`src/rtl/proc_sequencer.sv`:
```
`default_nettype none
// ============================================================================
// Module      : proc_sequencer
// Description : Multi-cycle control unit for the 8-register, 4-bit bus
//               processor; steps T0..T3 and drives datapath selects/enables.
// Revision    : 1.0 - initial release
// ============================================================================
module proc_sequencer #(
    parameter int NREG = 8,
    parameter int IW   = 9
) (
    input  logic              clock,
    input  logic              resetn,
    input  logic              run,
    input  logic [IW-1:0]     instr,
    output logic              ir_ld,
    output logic [2:0]        rsel,
    output logic [1:0]        bus_src,
    output logic [NREG-1:0]   r_in,
    output logic              a_in,
    output logic              g_in,
    output logic              addsub,
    output logic              done,
    output logic              busy
);

    localparam logic [1:0] c_bus_reg = 2'b00;
    localparam logic [1:0] c_bus_din = 2'b01;
    localparam logic [1:0] c_bus_g   = 2'b10;

    localparam logic [2:0] c_op_mv  = 3'b000;
    localparam logic [2:0] c_op_mvi = 3'b001;
    localparam logic [2:0] c_op_add = 3'b010;
    localparam logic [2:0] c_op_sub = 3'b011;

    typedef enum logic [1:0] {
        T0 = 2'd0,
        T1 = 2'd1,
        T2 = 2'd2,
        T3 = 2'd3
    } step_t;

    step_t          r_step;
    step_t          w_step_nxt;
    logic [IW-1:0]  r_ir;

    logic [2:0]     w_op;
    logic [2:0]     w_rx;
    logic [2:0]     w_ry;
    logic [NREG-1:0] w_rx_onehot;

    assign w_op        = r_ir[8:6];
    assign w_rx        = r_ir[5:3];
    assign w_ry        = r_ir[2:0];
    assign w_rx_onehot = NREG'(1) << w_rx;

    always_ff @(posedge clock or negedge resetn) begin
        if (!resetn) begin
            r_step <= T0;
            r_ir   <= '0;
        end else begin
            r_step <= w_step_nxt;
            if (ir_ld) begin
                r_ir <= instr;
            end
        end
    end

    // ir_ld is gated by resetn so every output is 0 while reset is held.
    always_comb begin
        w_step_nxt = r_step;
        ir_ld      = 1'b0;
        rsel       = 3'd0;
        bus_src    = c_bus_reg;
        r_in       = '0;
        a_in       = 1'b0;
        g_in       = 1'b0;
        addsub     = 1'b0;
        done       = 1'b0;
        busy       = (r_step != T0);

        case (r_step)
            T0: begin
                if (run && resetn) begin
                    ir_ld      = 1'b1;
                    w_step_nxt = T1;
                end
            end
            T1: begin
                case (w_op)
                    c_op_mv: begin
                        rsel       = w_ry;
                        r_in       = w_rx_onehot;
                        done       = 1'b1;
                        w_step_nxt = T0;
                    end
                    c_op_mvi: begin
                        bus_src    = c_bus_din;
                        r_in       = w_rx_onehot;
                        done       = 1'b1;
                        w_step_nxt = T0;
                    end
                    c_op_add, c_op_sub: begin
                        rsel       = w_rx;
                        a_in       = 1'b1;
                        w_step_nxt = T2;
                    end
                    default: begin
                        // Reserved opcodes retire as a NOP.
                        done       = 1'b1;
                        w_step_nxt = T0;
                    end
                endcase
            end
            T2: begin
                rsel       = w_ry;
                g_in       = 1'b1;
                addsub     = w_op[0];
                w_step_nxt = T3;
            end
            T3: begin
                bus_src    = c_bus_g;
                r_in       = w_rx_onehot;
                done       = 1'b1;
                w_step_nxt = T0;
            end
            default: w_step_nxt = T0;
        endcase
    end

endmodule
`default_nettype wire

```
`config.mk`:
```
export PLATFORM = ihp-sg13g2
export DESIGN_NAME = proc_sequencer
export DESIGN_NICKNAME = d
export VERILOG_FILES = /design/src/rtl/proc_sequencer.sv
export SDC_FILE = /design/constraint.sdc
export NUM_CORES = 1
export LEC_CHECK = 0
export BUFFER_PORTS_ARGS = -buffer_cell sg13g2_buf_2
export CAP_MARGIN = 30
export CORE_AREA = 30 30 93 96
export DETAILED_ROUTE_END_ITERATION = 7
export DIE_AREA = 0 0 123 126
export GPL_TIMING_DRIVEN = 1
export PLACE_DENSITY = 0.51
export SLEW_MARGIN = 10
export SYNTH_ARGS = -nofsm -noshare
export SYNTH_HDL_FRONTEND = slang
export SYNTH_SLANG_ARGS = --single-unit
```
`constraint.sdc`:
```
create_clock -name clock -period 0.9 [get_ports clock]
set_input_delay 0.135 -clock clock [delete_from_list [all_inputs] [get_ports clock]]
set_output_delay 0.135 -clock clock [all_outputs]
set_load 0.02 [all_outputs]
```
* Word level (Yosys, flattened, before mapping)
Index checks and enable logic that the tools add are counted.
** Word-level totals
- Flip-flop bits (word level) :: 11
- Bits in latches :: 0
- RAM bits :: 0
- Memory bits (read-only) :: 0
- Input port bits :: 12
- Output and inout port bits :: 19
- Word-level logic and storage cells :: 33
- Memories :: 0
** Operators by class
- $add $sub $neg :: 0
- Multiply operators :: 0
- Divide/modulo/power cells :: 0
- $lt $le $gt $ge :: 0
- Equality and inequality tests :: 7
- Shift operators :: 1
- Multiplexer cells :: 17
- Bitwise gates (word level) :: 0
- Reductions and logical operators :: 6
** Operators by type and width (count)
- $pmux 8 s2 :: 1
- $pmux 3 s2 :: 2
- $mux 1 :: 8
- $mux 8 :: 1
- $pmux 2 s4 :: 1
- $shl 1x3->8 const A :: 1
- $eq 3x2->1 const B :: 2
- $eq 2x2->1 const B :: 2
- $mux 2 :: 2
- $pmux 2 s2 :: 1
- $reduce_or 2->1 :: 2
- $eq 3x1->1 const B :: 1
- $logic_not 3->1 :: 1
- $eq 2x1->1 const B :: 1
- $logic_not 2->1 :: 1
- $ne 2x2->1 const B :: 1
- $pmux 1 s2 :: 1
- $reduce_bool 2->1 :: 1
- $logic_and 1x1->1 :: 1

* Depth between registers and ports, before layout
Gate-level depths: netlist of the first run.
- Depth in word-level cells :: 4
- Gate-level depth with buffers :: 4
- Depth with buffers taken out :: 3

* Worst setup path before layout of the first run
OpenSTA, ideal clock, no wires.
- Path kind :: register to output
- Start :: register r_ir[7]
- End :: output r_in[0]
- Data arrival time :: 0.765 ns
- Required time :: 0.765 ns
- Slack :: 0.000 ns
- Cell stages (with the launch flop) :: 5
- Buffers on the path :: 1
- Cell sequence :: dfrbpq_1 > nor2_1 > o21ai_1 > buf_2 > nor4_1
** Between the ends
- Word-level cells in the longest chain between the ends :: 4
- Elaborated cells on any way between the ends :: 5
** Ends and longest elaborated chain
- from (decl) :: RTL line 45 : logic [IW-1:0] r_ir;
- from (signal assigned) :: RTL line 64 : r_ir <= instr;
- $eq 3x1->1 or $logic_not 3->1 (tied branches) :: RTL line 90 : case (w_op)
- $reduce_or 2->1 (no source line) (*)
- $mux 8 (*) :: RTL line 90
- $pmux 8 s2 (*) :: RTL line 82 : case (r_step)
- to (decl) :: RTL line 19 : output logic [NREG-1:0] r_in,
Every way passes the cells marked *; elsewhere a longest branch is shown, timed or not.

* Worst setup path in the final report of the first run
- Start :: register r_step[1]
- End :: output ir_ld
** Between the ends
- Word-level cells in the longest chain between the ends :: 2
** Ends and longest elaborated chain
- from (decl) :: RTL line 43 : step_t r_step;
- from (signal assigned) :: RTL line 62 : r_step <= w_step_nxt;
- $logic_not 2->1 :: RTL line 82
- $mux 1 :: RTL line 82
- to (decl) :: RTL line 16 : output logic ir_ld,
No other way between the ends.

==> results of run 1 <==
repair_timing:
item,CTS,global route
resized for setup,28,10
setup endpoints to repair,18,26
pin swaps,23,4
setup buffers,13,1
registers in the layout (all words and copies together), names as in the netlist:
name,count
r_ir,9
r_step,2
worst max path at each step:
stage,from,end,cells past startpoint,slack [ns]
after global placement,r_step[0]$_DFFE_PN0P_,r_ir[1]$_DFFE_PN0P_,4,0.02
after CTS,r_ir[8]$_DFFE_PN0P_,r_in[0],5,-0.09
final,r_step[1]$_DFFE_PN0P_,ir_ld,5,-0.08
after global routing,r_ir[8]$_DFFE_PN0P_,r_in[4],5,-0.14
after detailed placement,r_ir[8]$_DFFE_PN0P_,r_in[3],4,-0.02
after floorplan,r_ir[7]$_DFFE_PN0P_,r_in[0],4,-0.0005
metrics by stage:
stage               cell area, sq um  utilization [%]  instances    TNS, ns
floorplan                       1120                -         64  -0.000994
global placement                1410             35.2         99          0
detailed placement              1410             35.2         99    -0.0999
CTS                             1730             43.2        115     -0.713
global route                    1790             44.6        116      -2.71
finish                          1790             44.6        116      -1.19
power breakdown:
group / total (uW) / internal [uW] / switching [uW]
combinational: 1390 / 725 / 666
clock: 170 / 70.0 / 99.9
sequential: 1220 / 1020 / 203
logic make-up after synthesis:
logic type / share of synthesized area [%]
muxes: 14.6
buffers and inverters: 5.19
and+or+nand+nor: 28.7
DFF: 48.2
AOI/OAI and AO/OA: 3.25
layout by cell type (no fill, tap or decap), drive strengths merged, types with 2 or more instances in the layout:
cell / synthesis / routed
buf: 3 / 54
dfrbpq: 11 / 11
mux2: 9 / 9
nor3: 6 / 6
nand4: 6 / 6
nor2: 5 / 5
nand2: 5 / 5
inv: 3 / 4
nand3: 3 / 3
a21oi: 3 / 3
nand2b: 2 / 2
nor4: 2 / 2
layer usage:
metal | vias to the layer above | track usage, %
Metal3 | 4 | 4.55
Metal5 | - | 0
Metal1 | 342 | -
Metal4 | 0 | 0
Metal2 | 283 | 6.45
worst max-delay path: stages, from the launching register on:
cell	delay [ns]
dfrbpq_2	0.21
buf_1	0.09
or2_1	0.13
nor2_2	0.09
buf_8	0.09
buf_8	0.07
layout make-up:
| class | count | area (sq um) |
|---|---|---|
| multi-input cells | 47 | 606 |
| flip-flops and latches | 11 | 552 |
| inverters | 3 | 18.1 |
| clock inverters | 1 | 5.44 |
| repair buffers | 51 | 581 |
| clock buffers | 3 | 27.2 |
| fillers | 261 | 2220 |
==> impl_metrics.yaml, run 1 <==
yosys:
  synthDistinctLibCells: 20
  synth_flop_cell: "dfrbpq_1"
  synth.top_cell.area_share_pct: 48.2
  synth_most_common_cell: "dfrbpq_1"
  synthesis.area_sq_um: 1120
  syn_nets: 76
  synth_top_cell_by_area: "dfrbpq_1"
  syn_area_per_cell_sq_um: 17.5
  ys_ff_latch: 11
  synth_commonest_cells: "dfrbpq_1 (11), mux2_1 (9), nand4_1 (6), nor3_1 (6), nand2_1 (5)"
  ys_warn_count: 1
  synthCells: 64
  ys_seq_area_share_pct: 48.2
  synth_area_leaders: "dfrbpq_1 (48%), mux2_1 (15%), nand4_1 (5.8%), nor3_1 (4.9%), nand2_1 (3.2%)"
drt:
  wl_metal4_um: 13
  wl_per_cell_um: 27.5
  dr_wl_metal3_um: 1490
  wl_metal2_um: 1690
  drc: 0
  top_layer: "Metal4"
  vias_per_cell: 5.42
  first_pass_iters: 4
  ant_nets: 0
  drt_iter0_markers: 16
  vias: 629
  routed_wl_um: 3190
timing:
  worst_slew_pin_slew_ns: 0.201
  slew_viol_final: 0
  final-hold-violation-count: 0
  fmax_mhz: 1020
  grt_setup_unrepaired: "yes"
  fin_crit_sh_pct: 109
  finalWorstSetupSlack_ns: -0.0785
  finalSetupViolCount: 25
  hold_ws_ns: 0.157
  fin_skew_ns: 0.000196
  max-slew-margin-rel_pct: 92.0
  finalCriticalPeriod_ns: 0.979
  drv_fanout: 0
floorplan:
  die-area_sq_um: 15500
  chipWidth_um: 123
  initial_utilization_pct: 27.9
  num_rows: 17
  die_h_um: 126
  core_area_sq_um: 4010
  tap_cells: 0
  ios: 31
global_routing:
  grt_overflow: 0
  grt.total_usage_pct: 2.69
  grt_pass1_vias: 667
  antenna_found_initial: 0
  grt_max_degree: 9
  grt_pass1_wl_um: 4500
min_path:
  min_path_type: "primary input to flop"
  whs_path_depth: 2
  hp-start: "instr[2]"
  hold_end: "r_ir[2]$_DFFE_PN0P_"
clock_network:
  h-tree-depth: 1
  cts_buffers: 3
  clock-sinks: 11
  path_clk_slew_ns: 0.06
  cts_hold_buf: 0
  clock_tree.root_cell: "buf_2"
  cts_tree: "done"
  clockBufferDepth: 2
  clock_latency_ns: 0.16
pwr:
  power_leakage_uw: 0.149
  total_power_uw: 2790
  p_per_area_nw_per_um2: 1560
  peakVddDrop_mv: 14.2
setup_path:
  required_ns: 0.76
  start_kind: "flop"
  end_kind: "primary output"
  reg2reg_slack_ns: -0.07
  cp_max_fo: 4
  reg2regPathDepth: 6
  crit_type: "flop to primary output"
  r2r_start: "r_step[1]$_DFFE_PN0P_"
  critPathArrivalTime_ns: 0.84
  reg2reg_to: "r_ir[6]$_DFFE_PN0P_"
run:
  cap_viol_max_count: 0
placement:
  dp_hpwl_um: 2450
  gp_congestion: 0.550
  dp_slack_ns: -0.0163
  io_buffers: 30
final_layout:
  layout-area-overhead-vs-synth_pct: 60.1
  antenna_cells: 0
  fin_nets: 129
  drive_gt1_share_pct: 57.8
run_status:
  status: "finished, violations left"
  violations: "negative setup slack"
(Power assumes the default switching activity.)
==> run 2, diff against run 1 <==
clock period = 1.1 ns   (was 0.9 ns; I/O delays follow)
==> run 2 against run 1 <==
The run now ends clean. Flip-flop and latch count unchanged. Sequential share of layout area increased by 5.0 points. Die area unchanged. Routed wire length decreased by 6.8%. Critical path depth unchanged. Non-clock buffer count decreased by 12. Worst setup slack improved by 0.14 ns. Cell count decreased by 10%. Largest cell class unchanged.
==> impl_metrics.yaml, run 2 (synthesis gave the netlist of run 1 again) <==
floorplan:
  chipWidth_um: 123
  core_area_sq_um: 4010
  num_rows: 17
  die_h_um: 126
  ios: 31
  die-area_sq_um: 15500
  tap_cells: 0
  initial_utilization_pct: 27.9
drt:
  drc: 0
  routed_wl_um: 2970
  first_pass_iters: 4
  vias: 588
  wl_per_cell_um: 28.6
  vias_per_cell: 5.65
  drt_iter0_markers: 18
  ant_nets: 0
global_routing:
  top_usage_layer: "Metal2"
  grt.total_usage_pct: 2.60
  grt_max_degree: 9
  use_metal4_pct: 0
  grt_overflow: 0
  grt_util_metal3_pct: 4.19
  grt_pass1_vias: 599
  antenna_found_initial: 0
  gr-usage-metal2_pct: 6.48
  grt_pass1_wl_um: 4300
setup_path:
  critPathArrivalTime_ns: 0.87
  reg2reg_slack_ns: 0.22
  critPathSlowestCell: "dfrbpq_2"
  cp_max_fo: 8
  cp_num_buf_inv: 2
  end_kind: "primary output"
  reg2regPathDepth: 4
  crit_type: "flop to primary output"
  required_ns: 0.94
  start_kind: "flop"
  cp_top_family: "buffers and inverters"
  r2r_start: "r_step[0]$_DFFE_PN0P_"
  slowest_delay_ns: 0.21
  reg2reg_to: "r_ir[3]$_DFFE_PN0P_"
  crit_chain: "nor2_2 -> o21ai_1 -> buf_8 -> nor3_1 -> buf_2"
placement:
  dp_hpwl_um: 2440
  dpl-instance-area_sq_um: 1400
  gp_congestion: 0.550
  io_buffers: 30
final_layout:
  fin_area_sq_um: 1520
  largest_reg_flops: 9
  regMostFlops: "r_ir"
  top_regs: "r_ir: 9 flops, r_step: 2 flops"
  final_cell_mix: "buf_2 (34), mux2_1 (9), dfrbpq_1 (8)"
  antenna_cells: 0
  fin_nets: 117
  layout-area-overhead-vs-synth_pct: 35.9
  mostFrequentLayoutCell: "buf_2"
  drive_gt1_share_pct: 44.2
timing:
  slew_viol_final: 0
  drv_fanout: 0
  fmax_mhz: 965
  grt_setup_unrepaired: "yes"
  finalSetupTns_ns: 0
  fin_crit_sh_pct: 94.2
  finalSetupViolCount: 0
  final-hold-violation-count: 0
  fin_skew_ns: 0.00419
  worst_slew_pin_slew_ns: 0.211
  finalCriticalPeriod_ns: 1.04
  max-slew-margin-rel_pct: 91.6
min_path:
  whs_path_depth: 2
  hp-start: "instr[8]"
  hold_end: "r_ir[8]$_DFFE_PN0P_"
  min_path_type: "primary input to flop"
pwr:
  power_leakage_uw: 0.159
  p_per_area_nw_per_um2: 1280
  peakVddDrop_mv: 8.14
  total_power_uw: 1950
clock_network:
  cts_hold_buf: 0
  path_clk_slew_ns: 0.07
  clock_latency_ns: 0.16
  clockBufferDepth: 2
  cts_buffers: 3
  clock-sinks: 11
  h-tree-depth: 1
  clock_tree.root_cell: "buf_2"
  cts_tree: "done"
run:
  cap_viol_max_count: 0
run_status:
  status: "complete, no violations"
## run 2: changes by cell type in the layout (fill, tap and decap cells not counted), sizes merged
cell	previous run	this run
buf	54	42
## run 2: layer usage
layer   vias up  wire length (um)
Metal4        0                51
Metal1      317                 -
Metal2      258              1500
Metal5        -                 0
Metal3       13              1420
## run 2: worst max path at each step
stage | start | end | cells past startpoint | slack (ns)
finish | r_ir[7]$_DFFE_PN0P_ | r_in[6] | 5 | 0.06
global route | r_ir[8]$_DFFE_PN0P_ | r_in[1] | 5 | -0.006
CTS | r_ir[7]$_DFFE_PN0P_ | r_in[3] | 5 | 0.01
detailed placement | r_ir[7]$_DFFE_PN0P_ | r_in[4] | 4 | 0.10
global placement | r_ir[7]$_DFFE_PN0P_ | r_in[0] | 4 | 0.18
floorplan | r_ir[7]$_DFFE_PN0P_ | r_in[0] | 4 | 0.17
## run 2: report_power, final
group / internal, uW / switching (uW) / total [uW]
Combinational: 387 / 437 / 824
Clock: 57.3 / 83.4 / 141
Sequential: 822 / 164 / 985
## run 2: stage by stage
stage	hold slack [ns]	setup slack (ns)	utilization, %	std cells
after floorplan	0.262	0.170	-	64
after global placement	0.323	0.176	34.9	96
after detailed placement	0.311	0.102	34.9	96
after CTS	0.182	0.0147	37.1	102
after global routing	0.171	-0.00640	37.9	104
final	0.184	0.0639	37.9	104
## run 2: final cells by class
class                           count  area, sq um
Clock buffer                        3         27.2
Fill cell                         281         2490
Timing Repair Buffer               39          372
Clock inverter                      1         5.44
Sequential cell                    11          544
Inverter                            3         16.3
Multi-Input combinational cell     47          553
## run 2: repair_timing
item	in CTS	in global routing
endpoints found under the hold margin	0	0
setup endpoints to repair	11	12
gates resized for setup	3	6
pin swaps	2	2
setup buffers	2	2
==> run 3, diff against run 2 <==
CTS_BUF_LIST = sg13g2_buf_8   (was default)
==> run 3 against run 2 <==
Worst setup slack improved by 0.031 ns. First-iteration DRC count fell by 22%. Count of clock-buffer cells in the layout did not move. Sequential power barely moved. Hold slack improved by 0.045 ns. Register-to-register slack barely moved. Sequential share of layout area fell by 0.70 points. Critical path depth did not move. Largest cell class unchanged. Critical endpoint unchanged. Clock skew fell by 0.0037 ns. Maximum frequency rose by 3.1%.
==> impl_metrics.yaml, run 3 (synthesis gave the netlist of run 1 again) <==
drt:
  vias_per_cell: 5.64
  drt_iter0_markers: 14
  drc: 0
  ant_nets: 0
  first_pass_iters: 2
  wl_per_cell_um: 28.8
  vias: 575
  routed_wl_um: 2940
floorplan:
  die_h_um: 126
  tap_cells: 0
  die-area_sq_um: 15500
  num_rows: 17
  ios: 31
  chipWidth_um: 123
  core_area_sq_um: 4010
  initial_utilization_pct: 27.9
pwr:
  switchingPower_uw: 683
  peakVddDrop_mv: 7.22
  clkPwrFrac_pct: 14.4
  switching_share_pct: 33.0
  internal_power_uw: 1390
  power_leakage_uw: 0.159
  power_frac_seq_pct: 47.6
  p_per_area_nw_per_um2: 1350
  pwr-share-comb_pct: 38.0
clock_network:
  cts_tree: "done"
  cts_buffers: 3
  clock_tree.root_cell: "buf_8"
  clock_latency_ns: 0.12
  h-tree-depth: 1
  cts_hold_buf: 0
  clockBufferDepth: 2
  path_clk_slew_ns: 0.03
  clock-sinks: 11
timing:
  finalSetupTns_ns: 0
  fin_crit_sh_pct: 91.4
  fin_skew_ns: 0.000447
  finalSetupViolCount: 0
  worst_slew_pin_slew_ns: 0.198
  grt_setup_unrepaired: "no"
  drv_fanout: 0
  final-hold-violation-count: 0
  slew_viol_final: 0
  fmax_mhz: 995
  max-slew-margin-rel_pct: 92.1
  finalCriticalPeriod_ns: 1.01
setup_path:
  start_kind: "flop"
  crit_chain: "nor2_2 -> o21ai_1 -> buf_8 -> nor3_1 -> buf_2"
  r2r_start: "r_step[0]$_DFFE_PN0P_"
  reg2regPathDepth: 4
  reg2reg_slack_ns: 0.21
  end_kind: "primary output"
  cp_max_fo: 8
  critPathSlowestCell: "dfrbpq_2"
  required_ns: 0.94
  slowest_delay_ns: 0.21
  crit_type: "flop to primary output"
  critPathArrivalTime_ns: 0.84
  reg2reg_to: "r_ir[3]$_DFFE_PN0P_"
final_layout:
  fin_util_pct: 38.4
  final-instance-count-excl-fill: 102
  fin_nets: 115
  fillers: 277
  mostFrequentLayoutCell: "buf_2"
  regArea_sq_um: 541
  largest_reg_flops: 9
  layout-area-overhead-vs-synth_pct: 37.7
  top_regs: "r_ir: 9 flops, r_step: 2 flops"
  regMostFlops: "r_ir"
  multi_input_area_sq_um: 550
  drive_gt1_share_pct: 41.2
  final_cell_mix: "buf_2 (30), dfrbpq_1 (10), mux2_1 (9)"
  antenna_cells: 0
min_path:
  hp-start: "instr[8]"
  hold_end: "r_ir[8]$_DFFE_PN0P_"
  min_path_type: "primary input to flop"
  whs_path_depth: 2
placement:
  dpl.cell_count: 96
  gp_congestion: 0.550
  io_buffers: 30
  dp_hpwl_um: 2440
global_routing:
  grt_overflow: 0
  grt_pass1_wl_um: 4260
  grt_max_degree: 9
  antenna_found_initial: 0
  grt.total_usage_pct: 2.59
  grt_pass1_vias: 593
run:
  cap_viol_max_count: 0
run_status:
  status: "complete, no violations"
==> run 3: cell count changes in the layout (fill, tap and decap cells not counted) <==
cell	before	now
buf_2	34	30
nor2b_1	0	1
dfrbpq_1	8	10
buf_1	6	5
dfrbpq_2	3	1
nor2b_2	1	0
buf_8	2	5
==> run 3: metal layers <==
layer,routed length (um),GRT usage (%),vias to the layer above
Metal4,42,0,0
Metal1,-,-,313
Metal3,1440,4.32,6
Metal2,1460,6.27,256
Metal5,0,0,-
==> run 3: repair_timing <==
action                                  4_1_cts  5_1_grt
gates cloned                                  0        0
endpoints found under the setup margin        8       11
resized for setup                             0        5
setup buffers                                 1        1
hold endpoints to repair                      0        0
pin swaps                                     1        1
==> run 3: critical path: cells and delay by family, from the launching register on <==
kind	cells	cell delay, ns
AND/OR/NAND/NOR	2	0.18
buffers and inverters	2	0.23
flip-flops	1	0.21
AO/OA/AOI/OAI	1	0.09
==> run 3: power groups by stage <==
stage,Clock [uW],Sequential [uW],Combinational [uW]
6_report,299,987,788
5_1_grt,322,1020,873
4_1_cts,306,975,792
3_5_place_dp,0,979,748
3_3_place_gp,0,975,746
2_1_floorplan,0,927,510
==> run 3: layout make-up <==
type,count,area share [%]
Timing Repair Buffer,37,23.1
Sequential cell,11,35.1
Multi-Input combinational cell,47,35.7
Clock buffer,3,4.60
Clock inverter,1,0.354
Inverter,3,1.06
==> run 3: how the worst max path moves through the flow <==
stage / start / end / slack (ns)
2_1_floorplan: r_ir[7]$_DFFE_PN0P_ / r_in[0] / 0.17
3_3_place_gp: r_ir[7]$_DFFE_PN0P_ / r_in[0] / 0.18
3_5_place_dp: r_ir[7]$_DFFE_PN0P_ / r_in[4] / 0.10
4_1_cts: r_ir[7]$_DFFE_PN0P_ / r_in[4] / 0.002
5_1_grt: r_ir[7]$_DFFE_PN0P_ / r_in[1] / 0.02
6_report: r_ir[7]$_DFFE_PN0P_ / r_in[6] / 0.09
==> run 3: stage by stage <==
step	hold WS (ns)	cell area (sq um)	power (uW)	setup WS (ns)
after floorplan	0.262	1120	1440	0.170
after global placement	0.323	1400	1720	0.176
after detailed placement	0.311	1400	1730	0.102
after CTS	0.224	1500	2070	0.00245
after global routing	0.222	1540	2210	0.0238
final	0.228	1540	2070	0.0946
